### src/rtl/timer_cmp.sv
// timer_cmp: Count/Compare timer interrupt with a saturating hit counter; TIMER_PERIODIC_EN adds periodic re-arm
module timer_cmp #(
  parameter int WIDTH = 32,
  parameter int HITW  = 8
) (
  input  logic             clk,
  input  logic             rst,
  input  logic [WIDTH-1:0] count_in,
  input  logic             we,
  input  logic [1:0]       addr,
  input  logic [WIDTH-1:0] wdata,
  output logic [WIDTH-1:0] rdata,
  input  logic             ack,
  output logic             irq
);
`ifdef TIMER_PERIODIC_EN
  localparam logic PER = 1'b1;
`else
  localparam logic PER = 1'b0;
`endif
  logic [WIDTH-1:0] compare, per_rd;
  logic [1:0]       ctrl;
  logic             pending;
  logic [HITW-1:0]  hit_cnt;
  logic             match, wr_cmp, wr_st, adv;
  assign match  = ctrl[0] && count_in == compare;
  assign wr_cmp = we && addr == 2'd0;
  assign wr_st  = we && addr == 2'd3;
  assign adv    = match && ctrl[1] && |per_rd;
  assign irq    = pending;
`ifdef TIMER_PERIODIC_EN
  logic [WIDTH-1:0] period;
  assign per_rd = period;
  // period register, software written only
  always_ff @(posedge clk or negedge rst)
    if (!rst) period <= '0;
    else if (we && addr == 2'd2) period <= wdata;
`else
  assign per_rd = '0;
`endif
  // compare: software write wins over the periodic advance
  always_ff @(posedge clk or negedge rst)
    if (!rst) compare <= '1;
    else compare <= wr_cmp ? wdata : adv ? compare + per_rd : compare;
  // ctrl: en always, periodic only when the feature is built in
  always_ff @(posedge clk or negedge rst)
    if (!rst) ctrl <= '0;
    else if (we && addr == 2'd1) ctrl <= {PER & wdata[1], wdata[0]};
  // pending: compare write clears and masks the match; match beats ack / w1c
  always_ff @(posedge clk or negedge rst)
    if (!rst) pending <= 1'b0;
    else pending <= wr_cmp ? 1'b0 : match ? 1'b1 : (ack || (wr_st && wdata[0])) ? 1'b0 : pending;
  // hit_cnt: saturating; a compare write suppresses the match, status bit1 clears
  always_ff @(posedge clk or negedge rst)
    if (!rst) hit_cnt <= '0;
    else if (wr_st && wdata[1]) hit_cnt <= '0;
    else if (match && !wr_cmp && !(&hit_cnt)) hit_cnt <= hit_cnt + 1'b1;
  // register read mux
  always_comb
    rdata = addr == 2'd0 ? compare :
            addr == 2'd1 ? WIDTH'(ctrl) :
            addr == 2'd2 ? per_rd :
            WIDTH'({hit_cnt, 7'b0, pending});
endmodule

### config.mk
export PLATFORM = ihp-sg13g2
export DESIGN_NAME = timer_cmp
export DESIGN_NICKNAME = d
export VERILOG_FILES = /design/src/rtl/timer_cmp.sv
export SDC_FILE = /design/constraint.sdc
export NUM_CORES = 1
export LEC_CHECK = 0
export BUFFER_PORTS_ARGS = -buffer_cell sg13g2_buf_2
export CAP_MARGIN = 20
export CORE_MARGIN = 22
export CORE_UTILIZATION = 47
export DETAILED_ROUTE_END_ITERATION = 7
export HOLD_SLACK_MARGIN = 0.03
export PLACE_DENSITY = 0.74
export REMOVE_ABC_BUFFERS = 1
export SKIP_CTS_REPAIR_TIMING = 1
export SLEW_MARGIN = 20
export SYNTH_ARGS = -nofsm -noshare
export SYNTH_HDL_FRONTEND = slang
export SYNTH_SLANG_ARGS = --single-unit
### constraint.sdc
create_clock -name clk -period 1.8 [get_ports clk]
set_input_delay 0.45 -clock clk [delete_from_list [all_inputs] [get_ports clk]]
set_output_delay 0.45 -clock clk [all_outputs]
set_load 0.005 [all_outputs]
==> flow_metrics.env, run 1 <==
export IMPL_status="finished clean"
export IMPL_finalPower_mw=2.18
export IMPL_worst_hold_slack_ps=331
export IMPL_dr_wl_metal3_mm=4.50
export IMPL_dp_hpwl_mm=8.65
export IMPL_core_mm2=0.00853
export IMPL_seqCellArea_mm2=0.00206
export IMPL_crit_required_ps=1350
export IMPL_route_detailed_drc=0
export IMPL_synthDistinctLibCells=28
export IMPL_fin_ws_ps=241
export IMPL_synth_seq_area_share_pct=49.3
export IMPL_clock_sinks=42
export IMPL_num_rows=24
export IMPL_drt_pass1_iterations=4
export IMPL_overflow=0
export IMPL_cts_htree_levels=3
export IMPL_diodes=0
export IMPL_relSlewSlack_pct=85.9
export IMPL_cts_tree="built"
export IMPL_grt_pass1_wl_mm=15.7
export IMPL_min_period_ps=1560
export IMPL_portBuffers=102
export IMPL_powerDensity_mw_per_mm2=408
export IMPL_dr_wl_metal4_um=255
export IMPL_grt_antenna_before_repair=0
export IMPL_vdd_drop_max_v=0.00671
export IMPL_grt_usage_pct=7.51
export IMPL_antenna_violating_nets_post_route=0
export IMPL_fmax_ghz=0.641
export IMPL_vias=2181
export IMPL_setup_viol=0
export IMPL_end_kind="output port"
export IMPL_arrival_ps=1110
export IMPL_slew_violations=0
export IMPL_syn_area_per_cell_um2=15.9
export IMPL_clock_path_buffers=2
export IMPL_grt_pass1_vias=2336
export IMPL_rsz0062_at_grt="false"
export IMPL_die_w_um=138
export IMPL_min_path_type="flop to flop"
export IMPL_die_h_um=138
export IMPL_drv_fanout=0
export IMPL_critical_path_max_fanout=8
export IMPL_fin_nets=455
export IMPL_routed_via_density=5.61
export IMPL_fill_cells=505
export IMPL_ios=103
export IMPL_die_area_mm2=0.0191
export IMPL_crit_type="input pin to output port"
export IMPL_grt_max_degree=9
export IMPL_p_leak_nw=218
export IMPL_tap_cells=0
export IMPL_gp_congestion=0.569
export IMPL_cts_buffers=9
export IMPL_start_util_pct=48.9
export IMPL_wirelength_metal2_mm=5.58
export IMPL_drv_cap=0
export IMPL_synth_cells=262
export IMPL_root_buffer="buf_4"
export IMPL_post_place_ws_ps=55.5
export IMPL_tns_ps=0
export IMPL_fin_util_pct=62.6
export IMPL_yosysWarnings=1
export IMPL_start_kind="input pin"
export IMPL_routed_wl_mm=10.3
export IMPL_multi_input_area_mm2=0.00196
export IMPL_skew_ps=3.83
export IMPL_hold_viol=0
export IMPL_tightest_slew_ps=353
export IMPL_synth_seq_cells=42
export IMPL_clk_latency_ps=230
export IMPL_clk_pin_slew_ps=40
export IMPL_routedWlPerCell_um=26.6
export IMPL_netlist_area_mm2=0.00418
export IMPL_area_growth_synth_to_final_pct=28.0
export IMPL_drt_iter0_markers=118
export IMPL_min_period_over_period_pct=86.6
export IMPL_layout_drive_gt1_share_pct=31.9
sequential cells by signal, summed over array words and instances, names as in the netlist:
register	cells
ctrl	1
compare	32
hit_cnt	8
irq	1
synth_stat cells:
library cell,instances,share of area [%]
nor2_1,59,10
a21oi_1,43,9.3
dfrbpq_1,42,49
xnor2_1,28,9.7
o21ai_1,18,3.9
nand2_1,14,2.4
buf_1,12,2.1
inv_1,8,1.0
nor4_2,5,2.6
nand3_1,4,0.87
nand4_1,4,1.0
nor3_1,3,0.65
a22oi_1,2,0.52
and2_1,2,0.43
and4_2,2,0.78
buf_4,2,0.70
or2_1,2,0.43
or3_1,2,0.61
a21o_1,1,0.30
and3_1,1,0.30
and4_1,1,0.35
mux2_1,1,0.43
nand3b_1,1,0.30
nor2_2,1,0.26
nor4_1,1,0.26
or4_1,1,0.35
or4_2,1,0.39
xor2_1,1,0.35
power by group:
group | switching (mW) | internal [mW]
sequential | 0.0751 | 1.38
combinational | 0.147 | 0.167
clock | 0.215 | 0.194
worst paths after layout:
kind	slack (ps)	end	from	cells past startpoint
worst max-delay path	240	rdata[1]	addr[0]	6
worst min-delay path	330	compare[8]	compare[8]	2
worst max register to register	360	hit_cnt[2]	compare[21]	6
worst min register to register	330	compare[8]	compare[8]	2
max in group asynchronous	890	hit_cnt[3]	rst	3
min in group asynchronous	460	compare[0]	rst	1
layer usage:
layer   part of all wire, %  track usage (%)  vias up
Metal5                    0                0        -
Metal4                  2.5            0.389        0
Metal3                   44             11.5       40
Metal2                   54             19.2      970
Metal1                    -                -     1171
critical path, cell delays in order:
cell	delay [ps]
buf_2	80
or2_1	170
buf_4	130
buf_1	100
nor2_1	80
buf_2	100
metrics by stage:
stage	std cells	cell area, um2
2_1_floorplan	248	4060
3_5_place_dp	374	5180
5_1_grt	389	5350
4_1_cts	389	5350
6_report	389	5350
3_3_place_gp	374	5180
cells in the final DEF (no fill, tap or decap):
master,Yosys,routed
and4_1,1,1
nor3_1,3,3
buf_4,2,12
xor2_1,1,1
and2_1,2,2
inv_1,8,14
xnor2_1,28,28
or4_2,1,1
and3_1,1,1
nor2_1,59,59
a21o_1,1,1
nand4_1,4,4
or2_1,2,2
nor4_2,5,5
buf_2,0,103
nand3b_1,1,1
or4_1,1,1
nand3_1,4,4
and4_2,2,2
nand2_1,14,14
mux2_1,1,1
dfrbpq_1,42,42
nor2_2,1,1
a21oi_1,43,43
buf_1,12,20
a22oi_1,2,2
o21ai_1,18,18
or3_1,2,2
nor4_1,1,1
cell type report:
type	instances	area share, %
multi-input combinational	198	36.6
inverter	8	0.814
clock buffer	9	2.44
timing repair buffer	126	21.0
clock inverter	6	0.611
sequential	42	38.5
cells by family after synthesis:
logic type	share of synthesized area, %
compound gates	14.1
flops	49.3
mux	0.434
buf+inv	3.82
simple gates	22.3
xor+xnor	10.1
No activity file was read; power rests on OpenSTA's default activity.
==> run 2: changes to the inputs <==
--- a/config.mk
+++ b/config.mk
@@ -11,8 +11,7 @@
 export CORE_UTILIZATION = 47
 export DETAILED_ROUTE_END_ITERATION = 7
 export HOLD_SLACK_MARGIN = 0.03
-export PLACE_DENSITY = 0.74
-export REMOVE_ABC_BUFFERS = 1
+export PLACE_DENSITY_LB_ADDON = 0.05
 export SKIP_CTS_REPAIR_TIMING = 1
 export SLEW_MARGIN = 20
 export SYNTH_ARGS = -nofsm -noshare
==> run 2 against run 1 <==
Net effect:
- first-iteration DRC count decreased by 28%
- wire length down 0.45%
- via count fell by 2.5%
- clock-buffer cell count unchanged
- critical path depth is the same
- clock power about the same
- combinational power is essentially flat
- register-to-register slack improved by 40 ps
- cell area shrank 0.34%
==> flow_metrics.env, run 2 (synthesized netlist as in run 1, its figures left out) <==
export IMPL_die_h_um=138
export IMPL_min_period_over_period_pct=89.1
export IMPL_p_leak_nw=228
export IMPL_tap_cells=0
export IMPL_slew_violations=0
export IMPL_core_mm2=0.00853
export IMPL_crit_required_ps=1350
export IMPL_start_kind="input pin"
export IMPL_layout_drive_gt1_share_pct=32.0
export IMPL_hold_viol=0
export IMPL_fin_area_mm2=0.00533
export IMPL_clock_path_buffers=2
export IMPL_antenna_violating_nets_post_route=0
export IMPL_root_buffer="buf_4"
export IMPL_end_kind="output port"
export IMPL_crit_family="buffers and inverters"
export IMPL_portBuffers=102
export IMPL_layout_commonest_cell="buf_2"
export IMPL_routed_via_density=5.48
export IMPL_relSlewSlack_pct=89.5
export IMPL_crit_path_start="addr[1]"
export IMPL_finalPower_mw=2.18
export IMPL_tns_ps=0
export IMPL_min_period_ps=1600
export IMPL_routedWlPerCell_um=26.5
export IMPL_cts_htree_levels=3
export IMPL_post_place_ws_ps=99.9
export IMPL_drt_iter0_markers=85
export IMPL_clk_latency_ps=230
export IMPL_final_cell_mix="buf_2 (105), nor2_1 (59), a21oi_1 (43)"
export IMPL_fill_cells=471
export IMPL_overflow=0
export IMPL_grt_usage_pct=7.49
export IMPL_status="finished clean"
export IMPL_worstHoldStart="irq"
export IMPL_min_path_type="flop to flop"
export IMPL_largest_reg_flops=32
export IMPL_diodes=0
export IMPL_ios=103
export IMPL_drt_pass1_iterations=4
export IMPL_fmax_ghz=0.624
export IMPL_fin_util_pct=62.4
export IMPL_powerDensity_mw_per_mm2=410
export IMPL_area_growth_synth_to_final_pct=27.6
export IMPL_start_util_pct=48.9
export IMPL_setup_viol=0
export IMPL_num_rows=24
export IMPL_top_register="compare"
export IMPL_grt_pass1_wl_mm=15.4
export IMPL_worstPathCellList="buf_2 > or2_1 > buf_4 > buf_2 > nor2_1 > buf_2"
export IMPL_drv_fanout=0
export IMPL_arrival_ps=1150
export IMPL_dp_hpwl_mm=8.72
export IMPL_gp_congestion=0.569
export IMPL_place_area_mm2=0.00517
export IMPL_cpMostUsedCell="buf_2"
export IMPL_rsz0062_at_grt="false"
export IMPL_crit_buf_inv=4
export IMPL_fin_ws_ps=197
export IMPL_route_detailed_drc=0
export IMPL_cpMaxStageDelayCell="or2_1"
export IMPL_die_w_um=138
export IMPL_drv_cap=0
export IMPL_vdd_drop_max_v=0.00216
export IMPL_vias=2127
export IMPL_top_regs="compare: 32 flops, hit_cnt: 8 flops"
export IMPL_die_area_mm2=0.0191
export IMPL_grt_pass1_vias=2269
export IMPL_cts_buffers=9
export IMPL_crit_type="input pin to output port"
export IMPL_clock_sinks=42
export IMPL_cpPeakStageDelay_ps=210
export IMPL_skew_ps=4.07
export IMPL_grt_max_degree=9
export IMPL_syn_num_nets=332
export IMPL_tightest_slew_ps=264
export IMPL_fin_nets=454
export IMPL_clk_pin_slew_ps=40
export IMPL_worst_r2r_startpoint="compare[31]"
export IMPL_critical_path_max_fanout=8
export IMPL_cts_tree="built"
export IMPL_grt_antenna_before_repair=0
export IMPL_routed_wl_mm=10.3
[run 2: worst reg2reg max path, stage by stage (launching register included)]
cell and delay [ps]:
dfrbpq_1 220, xnor2_1 110, nor4_1 270, nand3_1 130
or4_1 310, or3_1 180, a21oi_1 70
[run 2: path summary, 6_finish.rpt]
path | to | slack, ps | cells after the start
hold reg to reg | irq | 330 | 2
setup reg to reg | hit_cnt[3] | 400 | 6
setup / recovery | rdata[6] | 200 | 6
min in group asynchronous | compare[13] | 480 | 1
hold / removal | irq | 330 | 2
max in group asynchronous | compare[23] | 920 | 3
[run 2: layer usage]
| layer | wire [um] | global-route usage [%] | vias to the layer above |
|---|---|---|---|
| Metal1 | - | - | 1164 |
| Metal2 | 5540 | 18.6 | 944 |
| Metal3 | 4690 | 12.1 | 19 |
| Metal4 | 69 | 0.0730 | 0 |
| Metal5 | 0 | 0 | - |
[run 2: cell type report]
| class | count | area (um2) | share of cell area (%) |
|---|---|---|---|
| clock buffer | 9 | 131 | 2.45 |
| clock inverter | 6 | 32.7 | 0.613 |
| inverter | 8 | 43.5 | 0.817 |
| multi-input combinational | 198 | 1960 | 36.8 |
| sequential | 42 | 2060 | 38.6 |
| timing repair buffer | 125 | 1100 | 20.7 |
[run 2: stage by stage]
stage                     instances  hold slack, ps
after floorplan                 262             285
after global placement          373             311
after detailed placement        373             311
after CTS                       388             326
after global routing            388             320
final                           388             328
[run 2: power by group]
part           total (mW)  internal [mW]  switching [mW]
registers            1.46           1.38          0.0778
logic               0.314          0.165           0.149
clock network       0.406          0.194           0.212
total                2.18           1.74           0.439
==> run 3: changes to the inputs <==
==> constraint.sdc (replaced) <==
create_clock -name clk -period 1.7 [get_ports clk]
set_input_delay 0.425 -clock clk [delete_from_list [all_inputs] [get_ports clk]]
set_output_delay 0.425 -clock clk [all_outputs]
set_load 0.005 [all_outputs]
==> run 3 against run 2 <==
Net effect:
- non-clock buffer count grew 7
- via count grew 1.6%
- die area unchanged
- cell area increased by 1.1%
- core utilization is 0.70 points higher
- hold slack got worse by 14 ps
- wire length about the same
- combinational power up 6%
- sequential cell count did not move
- global-route usage about the same
- critical endpoint is now rdata[31]
==> flow_metrics.env, run 3 (synthesized netlist as in run 1, its figures left out) <==
export IMPL_p_int_mw=1.85
export IMPL_tns_ps=0
export IMPL_layoutNonFillerInstCount=395
export IMPL_clk_pin_slew_ps=50
export IMPL_end_kind="output port"
export IMPL_p_clk_share_pct=19.1
export IMPL_r2r_end="hit_cnt[3]"
export IMPL_top_register="compare"
export IMPL_top_regs="compare: 32 flops, hit_cnt: 8 flops"
export IMPL_drv_cap=0
export IMPL_rsz0062_at_grt="false"
export IMPL_grt_pass1_vias=2218
export IMPL_status="finished clean"
export IMPL_fin_nets=461
export IMPL_fin_area_mm2=0.00539
export IMPL_routed_via_density=5.47
export IMPL_core_mm2=0.00853
export IMPL_drt_iter0_markers=116
export IMPL_hold_viol=0
export IMPL_routed_wl_mm=10.3
export IMPL_cts_htree_levels=3
export IMPL_largest_reg_flops=32
export IMPL_setup_viol=0
export IMPL_routedWlPerCell_um=26.1
export IMPL_clock_path_buffers=2
export IMPL_clock_sinks=42
export IMPL_layout_commonest_cell="buf_2"
export IMPL_powerDensity_mw_per_mm2=431
export IMPL_crit_required_ps=1270
export IMPL_clk_latency_ps=230
export IMPL_antenna_violating_nets_post_route=0
export IMPL_crit_path_start="addr[0]"
export IMPL_skew_ps=4.03
export IMPL_drt_pass1_iterations=4
export IMPL_place_inst=380
export IMPL_grt_antenna_before_repair=0
export IMPL_place_area_mm2=0.00523
export IMPL_root_buffer="buf_4"
export IMPL_die_h_um=138
export IMPL_worstHoldStart="wdata[24]"
export IMPL_r2r_cells=6
export IMPL_start_util_pct=48.9
export IMPL_tightest_slew_ps=234
export IMPL_multi_input_area_mm2=0.00196
export IMPL_netSwitchingFraction_pct=20.5
export IMPL_grt_usage_pct=7.51
export IMPL_min_to="compare[24]"
export IMPL_ios=103
export IMPL_portBuffers=102
export IMPL_fmax_ghz=0.667
export IMPL_switching_power_mw=0.477
export IMPL_fill_cells=473
export IMPL_die_area_mm2=0.0191
export IMPL_gp_congestion=0.577
export IMPL_diodes=0
export IMPL_syn_num_nets=332
export IMPL_min_path_cells=2
export IMPL_pwr_share_seq_pct=66.5
export IMPL_vias=2162
export IMPL_relSlewSlack_pct=90.7
export IMPL_r2r_setup_slack_ps=300
export IMPL_cts_buffers=9
export IMPL_dp_hpwl_mm=8.63
export IMPL_num_rows=24
export IMPL_critical_path_max_fanout=8
export IMPL_grt_max_degree=9
export IMPL_min_period_over_period_pct=88.2
export IMPL_worst_r2r_startpoint="compare[21]"
export IMPL_p_leak_nw=222
export IMPL_pwr_share_comb_pct=14.3
export IMPL_min_period_ps=1500
export IMPL_die_w_um=138
export IMPL_grt_pass1_wl_mm=15.5
export IMPL_area_growth_synth_to_final_pct=29.0
export IMPL_cts_tree="built"
export IMPL_crit_type="input pin to output port"
export IMPL_arrival_ps=1070
export IMPL_tap_cells=0
export IMPL_overflow=0
export IMPL_vdd_drop_max_v=0.00371
export IMPL_drv_fanout=0
export IMPL_slew_violations=0
export IMPL_route_detailed_drc=0
export IMPL_start_kind="input pin"
export IMPL_min_path_type="input pin to flop"
export IMPL_layout_drive_gt1_share_pct=31.9
export IMPL_final_cell_mix="buf_2 (106), nor2_1 (59), a21oi_1 (43)"
export IMPL_seqCellArea_mm2=0.00206
-- run 3: cell types whose count changed in the layout (fill, tap and decap cells not counted) --
cell / previous run / this run
buf_2: 105 / 106
buf_1: 19 / 24
buf_4: 10 / 11
-- run 3: power by group through the flow --
stage,Sequential [mW],Combinational (mW),Clock (mW)
final,1.55,0.333,0.445
after detailed placement,1.56,0.337,0
after floorplan,1.54,0.185,0
after global placement,1.56,0.330,0
after CTS,1.55,0.338,0.449
after global routing,1.56,0.373,0.488
-- run 3: layer usage --
layer / wire length, um / share of wire [%] / GRT usage, %
Metal5: 0 / 0 / 0
Metal2: 5520 / 54 / 19.5
Metal4: 172 / 1.7 / 0
Metal3: 4600 / 45 / 11.5
-- run 3: layout make-up --
type,count,area share (%)
inverters,8,0.808
repair buffers,132,21.6
clock inverters,6,0.606
multi-input cells,198,36.4
flip-flops and latches,42,38.2
clock buffers,9,2.42
-- run 3: worst max path at each step --
stage / slack, ps / cells after the start / endpoint
after floorplan: 230 / 6 / hit_cnt[6]
after global placement: 80 / 7 / hit_cnt[5]
after detailed placement: 40 / 7 / hit_cnt[5]
after CTS: 190 / 6 / rdata[3]
after global routing: 130 / 6 / rdata[3]
final: 200 / 6 / rdata[31]
-- run 3: critical path: stages --
cell and delay (ps):
buf_2 80, or2_1 130, buf_2 120, buf_1 150
nor2_1 80, buf_2 90
-- run 3: through the flow --
| stage | worst slack [ps] | hold slack, ps | power [mW] | utilization [%] |
|---|---|---|---|---|
| 2_1_floorplan | 232 | 285 | 1.72 | - |
| 3_3_place_gp | 75.1 | 313 | 1.89 | 61.2 |
| 5_1_grt | 130 | 292 | 2.42 | 63.1 |
| 4_1_cts | 190 | 309 | 2.34 | 63.1 |
| 6_report | 201 | 314 | 2.33 | 63.1 |
| 3_5_place_dp | 40.0 | 312 | 1.90 | 61.2 |
